`src/rtl/pipe_ctrl.sv`:
```
// Hazard/exception controller for the five-stage Y86-64 pipeline: per-stage stall/bubble
// controls plus a sticky RUN/DRAIN/HALTED machine. Define PIPE_CTRL_PERF_EN for perf counters.
module pipe_ctrl #(
  parameter int CNT_W = 32
) (
  input  logic             clk,
  input  logic             rst,
  input  logic [3:0]       D_icode,
  input  logic [3:0]       d_srcA,
  input  logic [3:0]       d_srcB,
  input  logic [3:0]       E_icode,
  input  logic [3:0]       E_dstM,
  input  logic             e_Cnd,
  input  logic [3:0]       M_icode,
  input  logic [1:0]       m_stat,
  input  logic [1:0]       W_stat,
  output logic             F_stall,
  output logic             D_stall,
  output logic             D_bubble,
  output logic             E_bubble,
  output logic             M_bubble,
  output logic             W_stall,
  output logic             halted
`ifdef PIPE_CTRL_PERF_EN
  ,
  output logic [CNT_W-1:0] perf_cycles,
  output logic [CNT_W-1:0] perf_stalls,
  output logic [CNT_W-1:0] perf_bubbles,
  output logic [CNT_W-1:0] perf_mispred
`endif
);

  localparam logic [3:0] I_MRMOVQ = 4'h5;
  localparam logic [3:0] I_JXX    = 4'h7;
  localparam logic [3:0] I_RET    = 4'h9;
  localparam logic [3:0] I_POPQ   = 4'hB;
  localparam logic [3:0] R_NONE   = 4'hF;
  localparam logic [1:0] S_AOK    = 2'd0;

  typedef enum logic [1:0] {
    ST_RUN    = 2'd0,
    ST_DRAIN  = 2'd1,
    ST_HALTED = 2'd2
  } state_t;

  state_t state_p0;
  state_t state_nxt;

  function automatic logic is_load(input logic [3:0] icode);
    return (icode == I_MRMOVQ) || (icode == I_POPQ);
  endfunction

  function automatic logic dst_hit(input logic [3:0] dst,
                                   input logic [3:0] src_a,
                                   input logic [3:0] src_b);
    return (dst != R_NONE) && ((dst == src_a) || (dst == src_b));
  endfunction

  logic load_use;
  logic mispred;
  logic ret_inflight;
  logic m_exc;
  logic w_exc;

  assign load_use     = is_load(E_icode) && dst_hit(E_dstM, d_srcA, d_srcB);
  assign mispred      = (E_icode == I_JXX) && !e_Cnd;
  assign ret_inflight = (D_icode == I_RET) || (E_icode == I_RET) || (M_icode == I_RET);
  assign m_exc        = (m_stat != S_AOK);
  assign w_exc        = (W_stat != S_AOK);

  // State register
  always_ff @(posedge clk) begin
    if (rst) state_p0 <= ST_RUN;
    else     state_p0 <= state_nxt;
  end

  // Next state: an exception reaching W always wins over one still in M
  always_comb begin
    state_nxt = state_p0;
    case (state_p0)
      ST_RUN: begin
        if (w_exc)      state_nxt = ST_HALTED;
        else if (m_exc) state_nxt = ST_DRAIN;
      end
      ST_DRAIN: begin
        if (w_exc) state_nxt = ST_HALTED;
      end
      ST_HALTED: state_nxt = ST_HALTED;
      default:   state_nxt = ST_RUN;
    endcase
  end

  // Output decode; reset forces NOPs into every stage register
  always_comb begin
    F_stall  = load_use | ret_inflight;
    D_stall  = load_use;
    D_bubble = mispred | (!load_use & ret_inflight);
    E_bubble = mispred | load_use;
    M_bubble = m_exc | w_exc;
    W_stall  = w_exc;
    halted   = 1'b0;
    case (state_p0)
      ST_DRAIN: begin
        F_stall  = 1'b1;
        D_bubble = 1'b1;
      end
      ST_HALTED: begin
        F_stall  = 1'b1;
        D_stall  = 1'b1;
        D_bubble = 1'b0;
        E_bubble = 1'b0;
        M_bubble = 1'b1;
        W_stall  = 1'b1;
        halted   = 1'b1;
      end
      default: ;
    endcase
    if (rst) begin
      F_stall  = 1'b0;
      D_stall  = 1'b0;
      D_bubble = 1'b1;
      E_bubble = 1'b1;
      M_bubble = 1'b1;
      W_stall  = 1'b0;
      halted   = 1'b0;
    end
  end

`ifdef PIPE_CTRL_PERF_EN
  logic in_run;
  assign in_run = (state_p0 == ST_RUN);

  // Counters wrap freely; only the RUN-state events are attributed to hazards
  always_ff @(posedge clk) begin
    if (rst) begin
      perf_cycles  <= '0;
      perf_stalls  <= '0;
      perf_bubbles <= '0;
      perf_mispred <= '0;
    end else begin
      if (state_p0 != ST_HALTED)           perf_cycles  <= perf_cycles + 1'b1;
      if (F_stall && in_run)               perf_stalls  <= perf_stalls + 1'b1;
      if ((D_bubble || E_bubble) && in_run) perf_bubbles <= perf_bubbles + 1'b1;
      if (mispred && in_run)               perf_mispred <= perf_mispred + 1'b1;
    end
  end
`endif

endmodule

```
`config.mk`:
```
export PLATFORM = asap7
export DESIGN_NAME = pipe_ctrl
export DESIGN_NICKNAME = d
export VERILOG_FILES = /design/src/rtl/pipe_ctrl.sv
export SDC_FILE = /design/constraint.sdc
export NUM_CORES = 1
export LEC_CHECK = 0
export ABC_CLOCK_PERIOD_IN_PS = 147
export BUFFER_PORTS_ARGS = -buffer_cell BUFx2_ASAP7_75t_R
export CAP_MARGIN = 5
export CORE_MARGIN = 2.5
export CORE_UTILIZATION = 32
export CORNER = TC
export DETAILED_ROUTE_END_ITERATION = 8
export GPL_ROUTABILITY_DRIVEN = 1
export PLACE_DENSITY = 0.7
export SETUP_SLACK_MARGIN = 40.0
export SLEW_MARGIN = 20
export SYNTH_ARGS = -nofsm -noshare
export SYNTH_HDL_FRONTEND = slang
export SYNTH_SLANG_ARGS = --single-unit
```
`constraint.sdc`:
```
# times in ps, capacitances in fF
create_clock -name clk -period 147 [get_ports clk]
set_input_delay 0 -clock clk [delete_from_list [all_inputs] [get_ports clk]]
set_output_delay 0 -clock clk [all_outputs]
set_load 2 [all_outputs]
```
# [Word level (Yosys, flattened, before mapping)]
# Cells that the tools add are included.
[totals] regBits=2 input_bits=31 output_inout_bits=7
[classes] n_eq_ne=13 muxes=18 bitwise=5 reduce_logical=14
[op_table] cell="$eq A4 B4 Y1 const B" n=4
[op_table] cell="$mux W1" n=13
[op_table] cell="$eq A4 B3 Y1 const B" n=2
[op_table] cell="$eq A4 B4 Y1" n=2
[op_table] cell="$mux W2" n=3
[op_table] cell="$pmux W2 S3" n=1
[op_table] cell="$logic_or A1 B1 Y1" n=4
[op_table] cell="$ne A4 B4 Y1 const B" n=1
[op_table] cell="$or A1 B1 Y1" n=4
[op_table] cell="$reduce_bool A2 Y1" n=2
[op_table] cell="$logic_and A1 B1 Y1" n=3
[op_table] cell="$ne A3 B3 Y1 const B" n=1
[op_table] cell="$eq A2 B1 Y1 const B" n=1
[op_table] cell="$eq A2 B2 Y1 const B" n=1
[op_table] cell="$logic_not A1 Y1" n=2
[op_table] cell="$logic_not A2 Y1" n=1
[op_table] cell="$ne A2 B2 Y1 const B" n=1
[op_table] cell="$pmux W1 S2" n=1
[op_table] cell="$reduce_and A2 Y1" n=1
[op_table] cell="$reduce_or A2 Y1" n=1
[op_table] cell="$and A1 B1 Y1" n=1

# [Logic depth before layout (Yosys ltp)]
# Gate-level depths: netlist (run 1).
[depth] depth_word=9 ltp_mapped=4

# [Worst setup path after synthesis (run 1)]
# OpenSTA, ideal clock, no wires.
[synth_timing] path_kind="register to output" startpoint="register state_p0[1]" endpoint="output port D_bubble" arrival_time_ps=163.8 t_required_ps=147.0 setup_slack_ps=-16.8 stages_incl_launch_ff=5 cell_sequence="DFFHQNx1 -> INVx1 -> NAND2x1 -> OA31x2 -> AO221x1"
[synth_via] elab_chain_cells=3 elab_cells_between_ends=4 classes_between="eq/ne: 2; mux: 2"
[synth_rtl] element="start: declaration" line_no="46" rtl="state_t state_p0;"
[synth_rtl] element="start signal: assignment" line_no="74" rtl="else state_p0 <= state_nxt;"
[synth_rtl] element="$eq A2 B2 Y1 / $eq A2 B1 Y1 (equally long branches)" line_no="102" rtl="case (state_p0)"
[synth_rtl] element="$pmux W1 S2 (*)" line_no="102"
[synth_rtl] element="$mux W1 (*)" line_no="118" rtl="if (rst) begin"
[synth_rtl] element="end: declaration" line_no="19" rtl="output logic D_bubble,"
# Every way passes the cells marked *; elsewhere a longest branch is shown, timed or not.

# [Final worst setup path (run 1)]
# Ends and elaborated chain as after synthesis.

==> summary.md, run 1 <==
| Metric | Value |
|---|---|
| Slew HR | `86.65%` |
| Crit Path Class | `reg -> out` |
| Maximum net fanout on the critical path | `4` |
| WP data arrival | `217 ps` |
| Synth cell count leaders | `INVx1, XOR2x2, AND4x1, OR3x1, OR4x1` |
| Cell chain of the critical path | `INVx1 -> NAND2x1 -> OA31x2 -> AO221x1 -> BUFx3` |
| Final setup margin | `-69.65 ps` |
| Biggest regs | `state_p0 x2` |
| First DRT Iteration DRCs | `0` |
| Top cells by area, synth | `XOR2x2, DFFHQNx1, INVx1` |
| Failing checks | `setup timing` |
| Vias per cell | `between 5 and 6` |
| Worst Setup End Kind | `output port` |
| M4 WL | `34 µm` |
| CP max-delay cell | `DFFHQNx1` |
| Area leader, netlist | `XOR2x2` |
| Min-delay worst type | `in -> reg` |
| Final period util | `147.4%` |
| Ant diodes | `0` |
| CP Data Required Time | `147 ps` |
| Cell Area, Synth | `about 5.8 µm²` |
| Die area | `86.01 µm²` |
| Max-Cap Viols | `0` |
| # clock sinks | `2` |
| Worst VDD drop | `3659 µV` |
| Syn nets | `85` |
| DRT antenna net count | `0` |
| Final nets | `between 100 and 150` |
| Inserted Clock Buffers | `3` |
| Post-route DRC | `0` |
| Root Buffer | `BUFx2` |
| Layout area overhead | `91.51%` |
| Async S/R FF share, synth | `0%` |
| Static leakage | `~10 nW` |
| First-pass GRT wire length | `324 µm` |
| Vias | `between 700 and 800` |
| Initial Util | `34.28%` |
| RSZ-0062 raised after global routing | `true` |
| Highest routed layer | `M5` |
| H-tree levels | `1` |
| Crit-path leading delay family | `flip-flops` |
| Vias in the first global route | `around 730` |
| Fillcell total | `104` |
| CTS clk-pin slew, worst paths | `slightly below 8 ps` |
| Final Setup Violations | `9` |
| Top_reg_cell synth | `DFFHQNx1` |
| Slew @ Worst Pin | `42.72 ps` |
| DP Wirelength | `~200 µm` |
| CTS Buffer Depth | `2` |
| Yosys warning count | `1` |
| Final min period | `approximately 220 ps` |
| # rows | `15` |
| WL M2 | `between 60 and 70 µm` |
| Slowest stage delay, CP | `approximately 62 ps` |
| CP Launch Type | `flip-flop` |
| Largest register FFs | `2` |
| DP Area | `10.03 µm²` |
| GR Util All Layers | `2.999%` |
| Post-synth top area share | `24.69%` |
| WL/cell | `1.662 µm` |
| Post-route design area | `11.20 µm²` |
| Routed wire length | `226 µm` |
| WP buf/inv | `2` |
| Most common cell in the netlist | `INVx1` |
| Status | `finished with violations` |
| I/O Buffers | `37` |
| Max-slew violations | `0` |
| Die width | `9.274 µm` |
| Area of the core | `17.06 µm²` |
| CTS tree | `done` |
| Clk_skew | `0.8261 ps` |
| Mean Syn Cell Area | `~0.11 µm²` |
| IO Pins | `38` |
| Final Hold Vio Count | `0` |
| FMAX | `4616 MHz` |
| Post-synthesis cell type count | `17` |
| Footprint of the multi-input gates | `a little under 5 µm²` |
| Share of layout cells above drive strength 1 | `65.09%` |
| Worst-Skew Late Latency | `33 ps` |
| Synth Register Bits | `2` |
| Routability congestion estimate | `roughly 0.47` |
| Drt pass-1 iters | `1` |
| FF/Latch Area | `0.5832 µm²` |
| Die Y-Extent | `9.274 µm` |
| Sequential fraction of the synthesis area | `between 9 and 10%` |
| PwrDens | `10280 mW/mm²` |
| GRT Residual Overflow | `0` |
| Largest net degree at the start of global routing | `6` |
| Setup TNS | `-457.4 ps` |
| Reg with most FFs | `state_p0` |
| Syn Inst Count | `54` |
| Routed wl M3 | `90 µm` |
==> power by group <==
part / internal, W / switching (W)
Combinational: 0.0000425 / 0.0000240
Sequential: 0.0000172 / 0.00000116
Clock: 0.0000204 / 0.00000992
Total: 0.0000800 / 0.0000351
==> per-stage QoR <==
| stage | worst slack (ps) | util (%) | std cells | power [W] | hold slack (ps) |
|---|---|---|---|---|---|
| after CTS | -69.65 | 62.31 | 133 | 0.0001114 | 0.08006 |
| after global placement | -33.04 | 58.80 | 128 | 0.00007612 | 34.33 |
| after floorplan | -14.86 | - | 54 | 0.00004843 | 9.095 |
| after detailed placement | -33.66 | 58.80 | 128 | 0.00007662 | 35.00 |
| after global routing | -79.10 | 65.64 | 136 | 0.0001210 | 3.162 |
| final | -69.65 | 65.64 | 136 | 0.0001152 | 4.062 |
==> metal layers <==
metal,vias up,global-route usage [%]
M4,26,2.704
M3,50,5.145
M1,297,-
M5,0,3.063
M7,-,0
M2,341,4.216
M6,0,0
==> cell usage in the layout (no fill, tap or decap) <==
master,netlist,layout
BUFx2,0,35
INVx1,13,12
BUFx3,0,12
XOR2x2,9,9
AND4x1,5,5
BUFx6f,0,5
OR3x1,4,4
OR4x1,4,4
OA21x2,3,3
NOR2x1,2,2
AOI21x1,2,2
OR2x2,2,2
AO221x1,2,2
DFFHQNx1,2,2
AND3x4,0,1
NAND2x1,1,1
AND5x1,1,1
OA31x2,1,1
INVx3,0,1
AO21x1,1,1
AOI221x1,1,1
==> worst reg2reg max path: stages, from the launching register on <==
cell and delay, ps:
DFFHQNx1 62, INVx1 24, NAND2x1 17, BUFx3 22, BUFx6f 16, AOI21x1 13
OA21x2 24
==> logic make-up after synthesis <==
kind of cell | count (synthesis) | synth area share (%)
xor gates and xnor gates | 9 | 24.69
DFF | 2 | 9.975
and+or+nand+nor | 20 | 32.67
AOI/OAI and AO/OA | 10 | 22.94
buffers and inverters | 13 | 9.726
==> worst paths after layout <==
check	start	endpoint	slack (ps)	depth (start not counted)
worst max-delay path	state_p0[1]$_SDFFE_PP0P_	D_bubble	-70	5
worst min-delay path	rst	state_p0[1]$_SDFFE_PP0P_	4	3
worst max register to register	state_p0[1]$_SDFFE_PP0P_	state_p0[1]$_SDFFE_PP0P_	-43	6
worst min register to register	state_p0[1]$_SDFFE_PP0P_	state_p0[0]$_SDFFE_PP0P_	88	2
==> cell type report <==
type,count,share of cell area [%]
repair buffers,49,36.72
well taps,30,7.813
multi-input cells,39,42.97
flip-flops and latches,2,5.208
inverters,13,5.339
clock buffers,3,1.953
==> what timing repair did <==
action / CTS / global route
hold buffers: 1 / 1
pin swaps: 2 / 2
gates resized for setup: 9 / 7
gates cloned: 0 / 0
setup buffers: 1 / 2
endpoints found under the setup margin: 9 / 9
hold endpoints to repair: 1 / 1
Power figures use the tool's default switching activity.
==> run 2, diff against run 1 <==
--- a/config.mk
+++ b/config.mk
@@ -14,7 +14,7 @@
 export DETAILED_ROUTE_END_ITERATION = 8
 export GPL_ROUTABILITY_DRIVEN = 1
 export PLACE_DENSITY = 0.7
-export SETUP_SLACK_MARGIN = 40.0
+export SETUP_SLACK_MARGIN = 10.0
 export SLEW_MARGIN = 20
 export SYNTH_ARGS = -nofsm -noshare
 export SYNTH_HDL_FRONTEND = slang
==> run 2 against run 1 <==
  * The flow still finishes with violations (setup timing)
  * Non-clock buffer count down 1
  * Clock power about the same
  * Final area down 1.4%
  * First-iteration DRC count up 8
  * Sequential share of layout area up 0.076 points
  * Routed wire length unchanged
  * Sequential power about the same
  * Critical path type unchanged
  * Largest cell class unchanged
  * Die area unchanged
  * Combinational power down 3%
  * Register-to-register slack better by 17 ps
==> summary.md, run 2 (same netlist as run 1, synthesis figures left out) <==
| Metric | Value |
|---|---|
| DRT antenna net count | `0 (unchanged)` |
| Pre-CTS setup slack | `-33.66 ps (unchanged)` |
| CP Data Required Time | `147 ps (about the same)` |
| Largest register FFs | `2 (unchanged)` |
| Setup TNS | `-423.2 ps (+34.22 ps)` |
| WHS Endpoint | `state_p0[1]$_SDFFE_PP0P_` |
| Worst Setup End Kind | `output port` |
| Share of layout cells above drive strength 1 | `64.76% (-0.33 points)` |
| Root Buffer | `BUFx2` |
| GRT Residual Overflow | `0 (unchanged)` |
| Vias | `702 (-1.7%)` |
| Crit Path Class | `reg -> out` |
| Worst r2r dst | `state_p0[1]$_SDFFE_PP0P_` |
| Commonest non-fill, non-tap cell in the layout | `BUFx2` |
| Crit Reg-Reg Startpoint | `state_p0[1]$_SDFFE_PP0P_` |
| WL/cell | `1.674 µm (+0.74%)` |
| Worst-Skew Late Latency | `33 ps (about the same)` |
| Post-route insts no fill | `135 (-0.74%)` |
| CTS clk-pin slew, worst paths | `8 ps (about the same)` |
| IO Pins | `38 (unchanged)` |
| CP max-delay cell | `DFFHQNx1` |
| Crit-path leading delay family | `flip-flops` |
| Layout area overhead | `88.77%` |
| Inserted Clock Buffers | `3 (unchanged)` |
| I/O Buffers | `37 (unchanged)` |
| Worst VDD drop | `3506 µV (-4.2%)` |
| Area of the core | `17.06 µm² (unchanged)` |
| Slowest stage delay, CP | `62 ps (about the same)` |
| CTS Buffer Depth | `2 (unchanged)` |
| Slew HR | `86.74% (+0.092 points)` |
| Reg2reg path depth | `5 (-1)` |
| # clock sinks | `2 (unchanged)` |
| Die width | `9.274 µm (unchanged)` |
| Vias per cell | `5.200 (-0.95%)` |
| Reg with most FFs | `state_p0` |
| Initial Util | `34.28% (unchanged)` |
| Min-delay worst type | `in -> reg` |
| Failing checks | `setup timing` |
| FF-to-FF setup slack | `-26 ps (+17 ps)` |
| Largest net degree at the start of global routing | `6 (unchanged)` |
| WP buf/inv | `2 (unchanged)` |
| Fillcell total | `107 (+2.9%)` |
| Die Y-Extent | `9.274 µm (unchanged)` |
| Max-Cap Viols | `0 (unchanged)` |
| GR Util All Layers | `2.983% (-0.016 points)` |
| Maximum net fanout on the critical path | `4 (unchanged)` |
| Final Hold Vio Count | `0 (unchanged)` |
| HP Start | `rst` |
| H-tree levels | `1 (unchanged)` |
| Static leakage | `9.668 nW (-2.6%)` |
| Power consumption | `0.0001133 W (-1.6%)` |
| Inst Count DP | `128 (unchanged)` |
| Drt pass-1 iters | `2 (+1)` |
| Final period util | `146.8% (-0.62 points)` |
| Cell chain of the critical path | `INVx1 -> NAND2x1 -> OA31x2 -> AO221x1 -> BUFx3` |
| Routed wire length | `226 µm (unchanged)` |
| Final nets | `138 (-0.72%)` |
| Slew @ Worst Pin | `42.42 ps (-0.2946 ps)` |
| Ant diodes | `0 (unchanged)` |
| First-pass GRT wire length | `323 µm (-0.31%)` |
| Max-slew violations | `0 (unchanged)` |
| Final Setup Violations | `9 (unchanged)` |
| CTS tree | `done` |
| Commonest cells after routing, fill and taps aside | `BUFx2, INVx1, BUFx3` |
| # rows | `15 (unchanged)` |
| Post-route DRC | `0 (unchanged)` |
| Final setup margin | `-68.74 ps (+0.9095 ps)` |
| Clk_skew | `0.8244 ps (-0.001741 ps)` |
| PwrDens | `10270 mW/mm² (-0.18%)` |
| Final min period | `215.7 ps (-0.9095 ps)` |
| First DRT Iteration DRCs | `8 (+8)` |
| Biggest regs | `state_p0 x2` |
| Hold Path Cell Cnt | `3 (unchanged)` |
| CP Launch Type | `flip-flop` |
| RSZ-0062 raised after global routing | `true` |
| Die area | `86.01 µm² (unchanged)` |
| FMAX | `4635 MHz (+0.42%)` |
| DP Wirelength | `203.1 µm (unchanged)` |
| Status | `finished with violations` |
| Routability congestion estimate | `0.4724 (unchanged)` |
| Post-Route Utilization | `64.70% (-0.94 points)` |
| WP data arrival | `216 ps (about the same)` |
| Vias in the first global route | `724 (-0.69%)` |
[run 2: changes by cell type in the layout (fill, tap and decap cells not counted), sizes merged]
cell and delta:
BUF -1
[run 2: tightest hold or removal path: stages]
cell and delay (ps):
BUFx2 20, AOI21x1 12, OA21x2 17
[run 2: worst max path at each step]
stage,startpoint,end,cells after the start
floorplan,state_p0[1]$_SDFFE_PP0P_,D_bubble,4
global placement,state_p0[1]$_SDFFE_PP0P_,D_bubble,5
detailed placement,E_dstM[2],D_bubble,6
CTS,state_p0[1]$_SDFFE_PP0P_,D_bubble,5
global route,state_p0[1]$_SDFFE_PP0P_,D_bubble,5
finish,state_p0[1]$_SDFFE_PP0P_,D_bubble,5
[run 2: final cells by class]
type | instances | area (µm²) | share of cell area (%)
multi-input cells | 39 | 4.811 | 43.59
repair buffers | 48 | 3.966 | 35.93
well taps | 30 | 0.8748 | 7.926
flip-flops and latches | 2 | 0.5832 | 5.284
inverters | 13 | 0.5832 | 5.284
clock buffers | 3 | 0.2187 | 1.981
[run 2: timing repair]
action	in CTS	in global routing
hold buffers	1	1
gates resized for setup	9	5
hold endpoints to repair	1	1
pin swaps	2	2
setup buffers	1	2
setup endpoints to repair	9	9
[run 2: report_power, final]
part,total [W],switching [W],internal (W)
Sequential,0.0000183,0.00000116,0.0000172
Clock,0.0000302,0.00000984,0.0000204
Combinational,0.0000648,0.0000237,0.0000410
[run 2: stage by stage]
stage               hold slack (ps)  instance area [µm²]
floorplan                     9.095                5.847
global placement              34.33                10.03
detailed placement            35.00                10.03
CTS                          0.1303                10.63
global route                  3.162                11.04
finish                        3.776                11.04
[run 2: layer usage]
layer,track usage [%],part of all wire [%],up-vias,wire length [µm]
M4,2.704,16,26,36
M6,0,0,0,0
M7,0,0,-,0
M3,5.040,40,50,91
M5,3.110,15,0,35
M1,-,-,294,-
M2,4.216,28,332,63
==> run 3, diff against run 2 <==
--- a/config.mk
+++ b/config.mk
@@ -9,11 +9,12 @@
 export BUFFER_PORTS_ARGS = -buffer_cell BUFx2_ASAP7_75t_R
 export CAP_MARGIN = 5
 export CORE_MARGIN = 2.5
-export CORE_UTILIZATION = 32
+export CORE_UTILIZATION = 35
 export CORNER = TC
 export DETAILED_ROUTE_END_ITERATION = 8
 export GPL_ROUTABILITY_DRIVEN = 1
-export PLACE_DENSITY = 0.7
+export PLACE_DENSITY = 0.75
+export REMOVE_ABC_BUFFERS = 1
 export SETUP_SLACK_MARGIN = 10.0
 export SLEW_MARGIN = 20
 export SYNTH_ARGS = -nofsm -noshare
==> run 3 against run 2 <==
  * The run still ends with setup timing unresolved
  * Routed wire length is 4.0% higher
  * First-iteration DRC count is 25% higher
  * Sequential share of layout area stayed put
  * Largest power group unchanged
==> summary.md, run 3 (same netlist as run 1, synthesis figures left out) <==
| Metric | Value |
|---|---|
| Final period util | `141.9% (-4.9 points)` |
| Routability congestion estimate | `0.4540 (-3.9%)` |
| Clk_skew | `0.7825 ps (-0.04190 ps)` |
| Slew HR | `86.22% (-0.52 points)` |
| Maximum net fanout on the critical path | `4 (unchanged)` |
| Worst hold slack | `1.759 ps (-2.016 ps)` |
| Post-route DRC | `0 (unchanged)` |
| Commonest cells after routing, fill and taps aside | `BUFx2, BUFx3, INVx1` |
| Internal Power | `0.00007920 W (+0.80%)` |
| # clock sinks | `2 (unchanged)` |
| Static leakage | `9.743 nW (+0.78%)` |
| Min-delay worst type | `in -> reg` |
| Commonest non-fill, non-tap cell in the layout | `BUFx2` |
| Layout area overhead | `88.77% (unchanged)` |
| Crit Path Class | `reg -> out` |
| Initial Util | `38.71% (+4.4 points)` |
| IO Pins | `38 (unchanged)` |
| Combinational share of power | `58.4% (+1.2 points)` |
| Ant diodes | `0 (unchanged)` |
| Root Buffer | `BUFx2` |
| Biggest regs | `state_p0 x2` |
| Final setup margin | `-61.53 ps (+7.211 ps)` |
| WP data arrival | `209 ps (-7 ps)` |
| Largest net degree at the start of global routing | `6 (unchanged)` |
| DP Wirelength | `211.9 µm (+4.3%)` |
| Share of layout cells above drive strength 1 | `65.09% (+0.33 points)` |
| Die Y-Extent | `9.087 µm (-2.0%)` |
| Switching Share | `29.77% (-0.88 points)` |
| WL/cell | `1.754 µm (+4.8%)` |
| Die area | `82.57 µm² (-4.0%)` |
| H-tree levels | `1 (unchanged)` |
| PwrDens | `10220 mW/mm² (-0.46%)` |
| Worst-Skew Late Latency | `32 ps (about the same)` |
| Max-Cap Viols | `0 (unchanged)` |
| Largest register FFs | `2 (unchanged)` |
| First-pass GRT wire length | `345 µm (+6.8%)` |
| Vias per cell | `5.231 (+0.60%)` |
| Sequential power share | `16.2% (about the same)` |
| Max-slew violations | `0 (unchanged)` |
| # rows | `14 (-1)` |
| Final Setup Violations | `9 (unchanged)` |
| Cts hold-fix bufs | `0 (-1)` |
| GRT Residual Overflow | `0 (unchanged)` |
| Slew @ Worst Pin | `44.09 ps (+1.666 ps)` |
| RSZ-0062 raised after global routing | `true` |
| Final Hold Vio Count | `0 (unchanged)` |
| Area of the core | `15.10 µm² (-11%)` |
| Worst VDD drop | `2832 µV (-19%)` |
| Reg with most FFs | `state_p0` |
| Setup TNS | `-342.5 ps (+80.69 ps)` |
| CP max-delay cell | `DFFHQNx1` |
| Post-Route Utilization | `73.07% (+8.4 points)` |
| Fillcell total | `90 (-16%)` |
| CTS clk-pin slew, worst paths | `7 ps (about the same)` |
| Final min period | `208.5 ps (-7.211 ps)` |
| Switch Pwr | `0.00003357 W (-3.3%)` |
| Vias in the first global route | `713 (-1.5%)` |
| Worst Setup End Kind | `output port` |
| Inserted Clock Buffers | `3 (unchanged)` |
| DRT antenna net count | `0 (unchanged)` |
| CTS tree | `done` |
| Vias | `701 (-0.14%)` |
| CP Data Required Time | `147 ps (about the same)` |
| FMAX | `4796 MHz (+3.5%)` |
| Routed wire length | `235 µm (+4.0%)` |
| I/O Buffers | `37 (unchanged)` |
| Slowest stage delay, CP | `63 ps (about the same)` |
| Cell chain of the critical path | `XOR2x2 -> OR4x1 -> OA21x2 -> BUFx6f` |
| CTS Buffer Depth | `2 (unchanged)` |
| CP Launch Type | `flip-flop` |
| Status | `finished with violations` |
| Final nets | `139 (+0.72%)` |
| First DRT Iteration DRCs | `10 (+2)` |
| GR Util All Layers | `3.478% (+0.50 points)` |
| Clk network pwr share | `25.4% (-1.3 points)` |
| Drt pass-1 iters | `2 (unchanged)` |
| Failing checks | `setup timing` |
| Power consumption | `0.0001128 W (-0.46%)` |
| Die width | `9.087 µm (-2.0%)` |
-- run 3: cell types whose count changed in the layout (fill, tap and decap cells not counted), sizes merged --
| cell | before | now |
|---|---|---|
| BUF | 51 | 52 |
-- run 3: final cells by class --
| cell class | count | area [µm²] | share of cell area, % |
|---|---|---|---|
| Timing Repair Buffer | 49 | 4.024 | 36.46 |
| Sequential cell | 2 | 0.5832 | 5.284 |
| Clock buffer | 3 | 0.2187 | 1.981 |
| Tap cell | 28 | 0.8165 | 7.398 |
| Multi-Input combinational cell | 39 | 4.811 | 43.59 |
| Inverter | 13 | 0.5832 | 5.284 |
-- run 3: routing by layer --
layer  GRT usage, %  wire length [µm]  vias to the layer above
M1                -                 -                      296
M2            5.169                72                      326
M3            5.971                91                       55
M4            3.163                39                       24
M5            3.199                32                        0
M6                0                 0                        0
M7                0                 0                        -
-- run 3: per-stage QoR --
stage          instance area [µm²]  std cells  worst slack (ps)
3_5_place_dp                 9.973        126            -34.21
5_1_grt                      11.04        134            -64.99
3_3_place_gp                 9.973        126            -32.04
6_report                     11.04        134            -61.53
4_1_cts                      11.02        134            -59.69
2_1_floorplan                5.847         54            -16.84
-- run 3: worst paths after layout --
kind,start,endpoint,slack [ps],cells past startpoint
max,state_p0[0]$_SDFFE_PP0P_,F_stall,-62,4
min,W_stat[1],state_p0[0]$_SDFFE_PP0P_,2,3
max reg2reg,state_p0[1]$_SDFFE_PP0P_,state_p0[1]$_SDFFE_PP0P_,-33,6
min reg2reg,state_p0[1]$_SDFFE_PP0P_,state_p0[0]$_SDFFE_PP0P_,102,3
-- run 3: what timing repair did --
action | 4_1_cts | 5_1_grt
pin swaps | 5 | 0
resized for setup | 12 | 1
endpoints found under the setup margin | 9 | 9
setup buffers | 5 | 0
-- run 3: critical path, delay by kind of cell (launching register included) --
| kind | cells | cell delay [ps] |
|---|---|---|
| simple gates | 1 | 33 |
| flops | 1 | 63 |
| compound gates | 1 | 26 |
| xor+xnor | 1 | 36 |
| buf+inv | 1 | 17 |
-- run 3: power by group through the flow --
| stage | clock, W | combinational [W] | sequential (W) |
|---|---|---|---|
| floorplan | 0 | 0.0000300 | 0.0000186 |
| global placement | 0 | 0.0000574 | 0.0000185 |
| CTS | 0.0000293 | 0.0000661 | 0.0000181 |
| finish | 0.0000286 | 0.0000659 | 0.0000183 |
| global route | 0.0000310 | 0.0000686 | 0.0000183 |
| detailed placement | 0 | 0.0000581 | 0.0000186 |
